**config.mk**
```make
export PLATFORM = ihp-sg13g2
export DESIGN_NAME = r5_stride_gather
export DESIGN_NICKNAME = d
export VERILOG_FILES = /design/src/rtl/fft_r5_pkg.sv /design/src/rtl/r5_seg_mem.sv /design/src/rtl/r5_stride_gather.sv
export SDC_FILE = /design/constraint.sdc
export NUM_CORES = 2
export LEC_CHECK = 0
export BUFFER_PORTS_ARGS = -buffer_cell sg13g2_buf_2
export CAP_MARGIN = 30
export CORE_MARGIN = 20
export CORE_UTILIZATION = 30
export CTS_CLUSTER_SIZE = 5
export DETAILED_ROUTE_END_ITERATION = 16
export PLACE_DENSITY = 0.47
export SKIP_CTS_REPAIR_TIMING = 1
export SLEW_MARGIN = 5
export SYNTH_ARGS = -nofsm -noshare
export SYNTH_HDL_FRONTEND = slang
export SYNTH_SLANG_ARGS = --single-unit
```
**constraint.sdc**
```tcl
create_clock -name clk -period 1.1 [get_ports clk]
set_input_delay 0 -clock clk [delete_from_list [all_inputs] [get_ports clk]]
set_output_delay 0 -clock clk [all_outputs]
set_load 0.005 [all_outputs]
```
**src/rtl/fft_r5_pkg.sv**
```systemverilog
// rtl/fft_r5_pkg.sv - shared constants and helpers for the radix-5 FFT stage
package fft_r5_pkg;

  localparam int DW_DEF = 32;
  localparam int RADIX = 5;
  // Legs 0..3 are buffered; leg 4 is taken straight from the input.
  localparam int LEGS_STORED = RADIX - 1;
  localparam int CW_DEF = 2 * DW_DEF;

  function automatic int idx_w(input int n);
    return (n > 1) ? $clog2(n) : 1;
  endfunction

endpackage

```
**src/rtl/r5_seg_mem.sv**
```systemverilog
// rtl/r5_seg_mem.sv - segment store: sync write, combinational read of all four buffered legs
module r5_seg_mem
  import fft_r5_pkg::*;
#(
  parameter int STRIDE = 5,
  parameter int CW = CW_DEF,
  parameter int AW = idx_w(STRIDE)
) (
  input  logic                             clk,
  input  logic                             we_i,
  input  logic [1:0]                       wseg_i,
  input  logic [AW-1:0]                    wpos_i,
  input  logic [CW-1:0]                    wdata_i,
  input  logic [AW-1:0]                    rpos_i,
  output logic [LEGS_STORED-1:0][CW-1:0]   rdata_o
);

  localparam int DEPTH = LEGS_STORED * STRIDE;
  localparam int MW = idx_w(DEPTH);

  logic [CW-1:0] mem_q [DEPTH];
  logic [MW-1:0] waddr;

  assign waddr = MW'(wseg_i) * MW'(STRIDE) + MW'(wpos_i);

  always_ff @(posedge clk) begin
    if (we_i) begin
      mem_q[waddr] <= wdata_i;
    end
  end

  for (genvar j = 0; j < LEGS_STORED; j++) begin : g_leg
    logic [MW-1:0] raddr;
    assign raddr = MW'(j * STRIDE) + MW'(rpos_i);
    assign rdata_o[j] = mem_q[raddr];
  end

endmodule

```
**src/rtl/r5_stride_gather.sv**
```systemverilog
// rtl/r5_stride_gather.sv - regroups natural-order samples into STRIDE radix-5 tuples per frame
module r5_stride_gather
  import fft_r5_pkg::*;
#(
  parameter int DW = DW_DEF,
  parameter int STRIDE = 5,
  localparam int KW = idx_w(STRIDE)
) (
  input  logic          clk,
  input  logic          rst,
  input  logic          in_valid,
  input  logic [DW-1:0] a_re,
  input  logic [DW-1:0] a_img,
  output logic          out_valid,
  output logic [DW-1:0] x0_re,
  output logic [DW-1:0] x1_re,
  output logic [DW-1:0] x2_re,
  output logic [DW-1:0] x3_re,
  output logic [DW-1:0] x4_re,
  output logic [DW-1:0] x0_img,
  output logic [DW-1:0] x1_img,
  output logic [DW-1:0] x2_img,
  output logic [DW-1:0] x3_img,
  output logic [DW-1:0] x4_img,
  output logic [KW-1:0] out_k,
  output logic          out_last
);

  localparam int CW = 2 * DW;
  localparam logic [KW-1:0] POS_MAX = KW'(STRIDE - 1);
  localparam logic [2:0] SEG_MAX = 3'(RADIX - 1);

  logic [KW-1:0] pos_q, pos_d;
  logic [2:0]    seg_q, seg_d;
  logic          out_valid_q, out_valid_d;
  logic          out_last_q, out_last_d;
  logic [KW-1:0] out_k_q, out_k_d;
  logic [RADIX-1:0][DW-1:0] x_re_q, x_re_d;
  logic [RADIX-1:0][DW-1:0] x_im_q, x_im_d;

  logic pos_wrap, seg_last, emit, mem_we;
  logic [LEGS_STORED-1:0][CW-1:0] legs;

  assign pos_wrap = (pos_q == POS_MAX);
  assign seg_last = (seg_q == SEG_MAX);
  assign emit     = in_valid && seg_last;
  assign mem_we   = in_valid && !seg_last;

  r5_seg_mem #(
    .STRIDE (STRIDE),
    .CW     (CW),
    .AW     (KW)
  ) u_mem (
    .clk     (clk),
    .we_i    (mem_we),
    .wseg_i  (seg_q[1:0]),
    .wpos_i  (pos_q),
    .wdata_i ({a_re, a_img}),
    .rpos_i  (pos_q),
    .rdata_o (legs)
  );

  always_comb begin
    pos_d = pos_q;
    seg_d = seg_q;
    if (in_valid) begin
      if (pos_wrap) begin
        pos_d = '0;
        seg_d = seg_last ? 3'd0 : seg_q + 3'd1;
      end else begin
        pos_d = pos_q + KW'(1);
      end
    end
  end

  // Output registers only load on a seg-4 sample, so they hold between tuples.
  always_comb begin
    out_valid_d = emit;
    out_last_d  = out_last_q;
    out_k_d     = out_k_q;
    x_re_d      = x_re_q;
    x_im_d      = x_im_q;
    if (emit) begin
      out_last_d = pos_wrap;
      out_k_d    = pos_q;
      for (int j = 0; j < LEGS_STORED; j++) begin
        x_re_d[j] = legs[j][CW-1:DW];
        x_im_d[j] = legs[j][DW-1:0];
      end
      x_re_d[RADIX-1] = a_re;
      x_im_d[RADIX-1] = a_img;
    end
  end

  always_ff @(posedge clk) begin
    if (rst) begin
      pos_q       <= '0;
      seg_q       <= '0;
      out_valid_q <= 1'b0;
      out_last_q  <= 1'b0;
      out_k_q     <= '0;
      x_re_q      <= '0;
      x_im_q      <= '0;
    end else begin
      pos_q       <= pos_d;
      seg_q       <= seg_d;
      out_valid_q <= out_valid_d;
      out_last_q  <= out_last_d;
      out_k_q     <= out_k_d;
      x_re_q      <= x_re_d;
      x_im_q      <= x_im_d;
    end
  end

  assign out_valid = out_valid_q;
  assign out_last  = out_last_q;
  assign out_k     = out_k_q;
  assign x0_re  = x_re_q[0];
  assign x1_re  = x_re_q[1];
  assign x2_re  = x_re_q[2];
  assign x3_re  = x_re_q[3];
  assign x4_re  = x_re_q[4];
  assign x0_img = x_im_q[0];
  assign x1_img = x_im_q[1];
  assign x2_img = x_im_q[2];
  assign x3_img = x_im_q[3];
  assign x4_img = x_im_q[4];

endmodule

```
==> flow_summary.json <==
{
  "routed_wl_um": 332000,
  "regMostFlops": "u_mem.mem_q",
  "ant_nets": 0,
  "fillerInstances": 27070,
  "intPower_mw": 146,
  "avgViaCountPerCell": 5.67,
  "power_frac_seq_pct": 49.1,
  "power_switching_mw": 28.8,
  "setup_viol_count_final": 1607,
  "ys_seq_area_share_pct": 56.1,
  "max_freq_mhz": 624,
  "finalHoldViolations": 0,
  "nets": 8918,
  "grt_max_degree": 17,
  "p_per_area_mw_per_mm2": 916,
  "dp_hpwl_um": 245000,
  "violations": "fanout limit, setup timing",
  "rows": 180,
  "gp_congestion": 0.487,
  "synth_largest_area_cell": "dfrbpq_1",
  "fin_skew_ps": 17.8,
  "metal4_length_um": 2130,
  "dieArea_mm2": 0.525,
  "reg2reg_depth": 8,
  "nWellTaps": 0,
  "min_path_cells": 3,
  "ys_warn_count": 1,
  "drt-pass1-iter-count": 5,
  "grt_setup_unrepaired": "true",
  "grt_usage_pct": 7.71,
  "placed_area_mm2": 0.165,
  "finalPower_mw": 175,
  "area_growth_pct": 35.5,
  "overflow": 0,
  "final_cell_area_mm2": 0.191,
  "max_slew_margin_pct": 88.3,
  "hold_class": "in2reg",
  "clock_latency_ps": 470,
  "core-area_mm2": 0.466,
  "status": "finished, violations left",
  "clk_pin_slew_ps": 20,
  "cp_max_fo": 8,
  "die_w_um": 725,
  "routedLengthmetal2_um": 169000,
  "drv_cap": 0,
  "worst_pin_slew_ps": 293,
  "portBuffers": 391,
  "finalCritPeriodShare_pct": 146,
  "h-tree-depth": 6,
  "postSynthCellCount": 5690,
  "cts_buffers": 404,
  "fin_util_pct": 40.9,
  "crit_chain": "buf_8, or2_1, o21ai_1, a22oi_1, nor2_2, buf_4, buf_8, mux2_1",
  "cp-start-kind": "flip-flop",
  "routedWlPerCell_um": 37.5,
  "slowest_stage": "a22oi_1",
  "synth_area_mm2": 0.141,
  "vdd_drop_max_mv": 22.3,
  "grt_pass1_wl_um": 462000,
  "synth.distinct_cells": 35,
  "first_iter_violations": 1669,
  "clock_sinks": 1611,
  "yosys-top-cells-count": "dfrbpq_1 (1611), mux2_1 (1302), a21oi_1 (521)",
  "dr_wl_metal3_um": 161000,
  "slowest_delay_ps": 220,
  "synth.most_common_cell": "dfrbpq_1",
  "antenna_found_initial": 4,
  "crit_arrival_ps": 1950,
  "crit_top_cell": "buf_8",
  "cts_buffer_depth": 4,
  "drive_gt1_share_pct": 19.3,
  "start_util_pct": 30.2,
  "syn_area_per_cell_um2": 24.7,
  "drc": 0,
  "synthTopCellsByArea": "dfrbpq_1 (56%), mux2_1 (17%), mux4_1 (9.9%), a21oi_1 (3.4%), o21ai_1 (2.2%)",
  "period_minus_slack_ps": 1600,
  "p_sw_share_pct": 16.5,
  "maxSlewViolCount": 0,
  "crit_path_end_kind": "flip-flop",
  "die_y_um": 725,
  "p_comb_share_pct": 6.7,
  "drv_fanout": 1,
  "root_buffer": "buf_16",
  "cts_tree": "done",
  "pin_count": 392,
  "vias": 50202,
  "synthFlopType": "dfrbpq_1",
  "worstSetupPathType": "reg2reg",
  "worstPathRequired_ps": 1450,
  "leakage_nw": 18900,
  "synth_top_area_share_pct": 56.1,
  "final.setup.worst_slack_ps": -502,
  "power.share.clock_pct": 44.2,
  "largest_reg_flops": 1280,
  "first_global_vias": 55115,
  "synth.ff_latch_count": 1611
}
-- worst paths after layout --
path | startpoint | end | slack (ps)
hold reg to reg | x3_re[6] | x3_re[6] | 290
setup reg to reg | pos_q[0] | u_mem.mem_q[4][11] | -500
setup / recovery | pos_q[0] | u_mem.mem_q[4][11] | -500
hold / removal | a_re[1] | u_mem.mem_q[14][33] | 210
-- power groups by stage --
stage,clock [mW],combinational [mW],sequential [mW]
final,77.2,11.8,85.7
after global routing,80.6,12.8,86.0
after CTS,78.0,11.1,85.7
after detailed placement,0,11.0,86.3
after global placement,0,11.0,86.2
after floorplan,0,8.09,85.7
-- cells in the final DEF (no fill, tap or decap), types with 20 or more instances in the layout --
master | synthesis | final
dlygate4sd3_1 | 0 | 141
mux2_1 | 1302 | 1302
o21ai_1 | 338 | 338
buf_1 | 264 | 475
nand3_1 | 67 | 67
nand2_2 | 2 | 20
a22oi_1 | 77 | 77
nand2b_1 | 129 | 127
buf_8 | 116 | 331
nand2_1 | 274 | 256
inv_1 | 63 | 64
a21oi_2 | 4 | 44
a21oi_1 | 521 | 481
buf_2 | 162 | 608
buf_4 | 93 | 85
dfrbpq_1 | 1611 | 1606
mux4_1 | 366 | 366
nor2b_1 | 194 | 191
buf_16 | 30 | 584
tiehi | 1 | 1611
-- metrics by stage --
| stage | TNS [ps] | worst slack (ps) | hold slack (ps) | instances |
|---|---|---|---|---|
| finish | -471950 | -502 | 212 | 8861 |
| global route | -645790 | -634 | 2.57 | 8860 |
| CTS | -698190 | -735 | -495 | 8628 |
| detailed placement | -660670 | -709 | 227 | 8213 |
| global placement | -672640 | -645 | 224 | 8208 |
| floorplan | -140610 | -154 | 155 | 7300 |
-- worst max-delay path, delay by kind of cell (launching register included) --
family          cells  cell delay, ps
compound gates      2             350
buf+inv             3             440
flops               1             210
mux                 1             170
simple gates        2             310
-- routing by layer --
layer	up-vias	track usage [%]	part of all wire [%]
Metal1	26965	-	-
Metal3	312	13.8	48
Metal2	22923	17.3	51
Metal4	2	0.00928	0.64
Metal5	-	0	0.015
-- logic make-up (layout without fill, tap and decap cells) --
group,after synthesis,after routing,synth area share [%]
AOI/OAI and AO/OA,946,946,6.24
xor gates and xnor gates,4,4,0.0413
buffers and inverters,732,2292,6.54
DFF,1611,1611,56.1
muxes,1668,1668,26.7
other,1,1612,0.00516
and+or+nand+nor,728,728,4.36
-- layout make-up --
class | instances | area, um^2 | area share (%)
Clock inverter | 1 | 5.44 | 0.00285
Sequential cell | 1611 | 78900 | 41.4
Multi-Input combinational cell | 3346 | 52900 | 27.7
Antenna cell | 1 | 5.44 | 0.00285
Tie cell | 1611 | 11700 | 6.13
Inverter | 67 | 372 | 0.195
Timing Repair Buffer | 1810 | 28000 | 14.7
Clock buffer | 414 | 18800 | 9.84
Note: power is estimated with default switching activity, not from simulation.
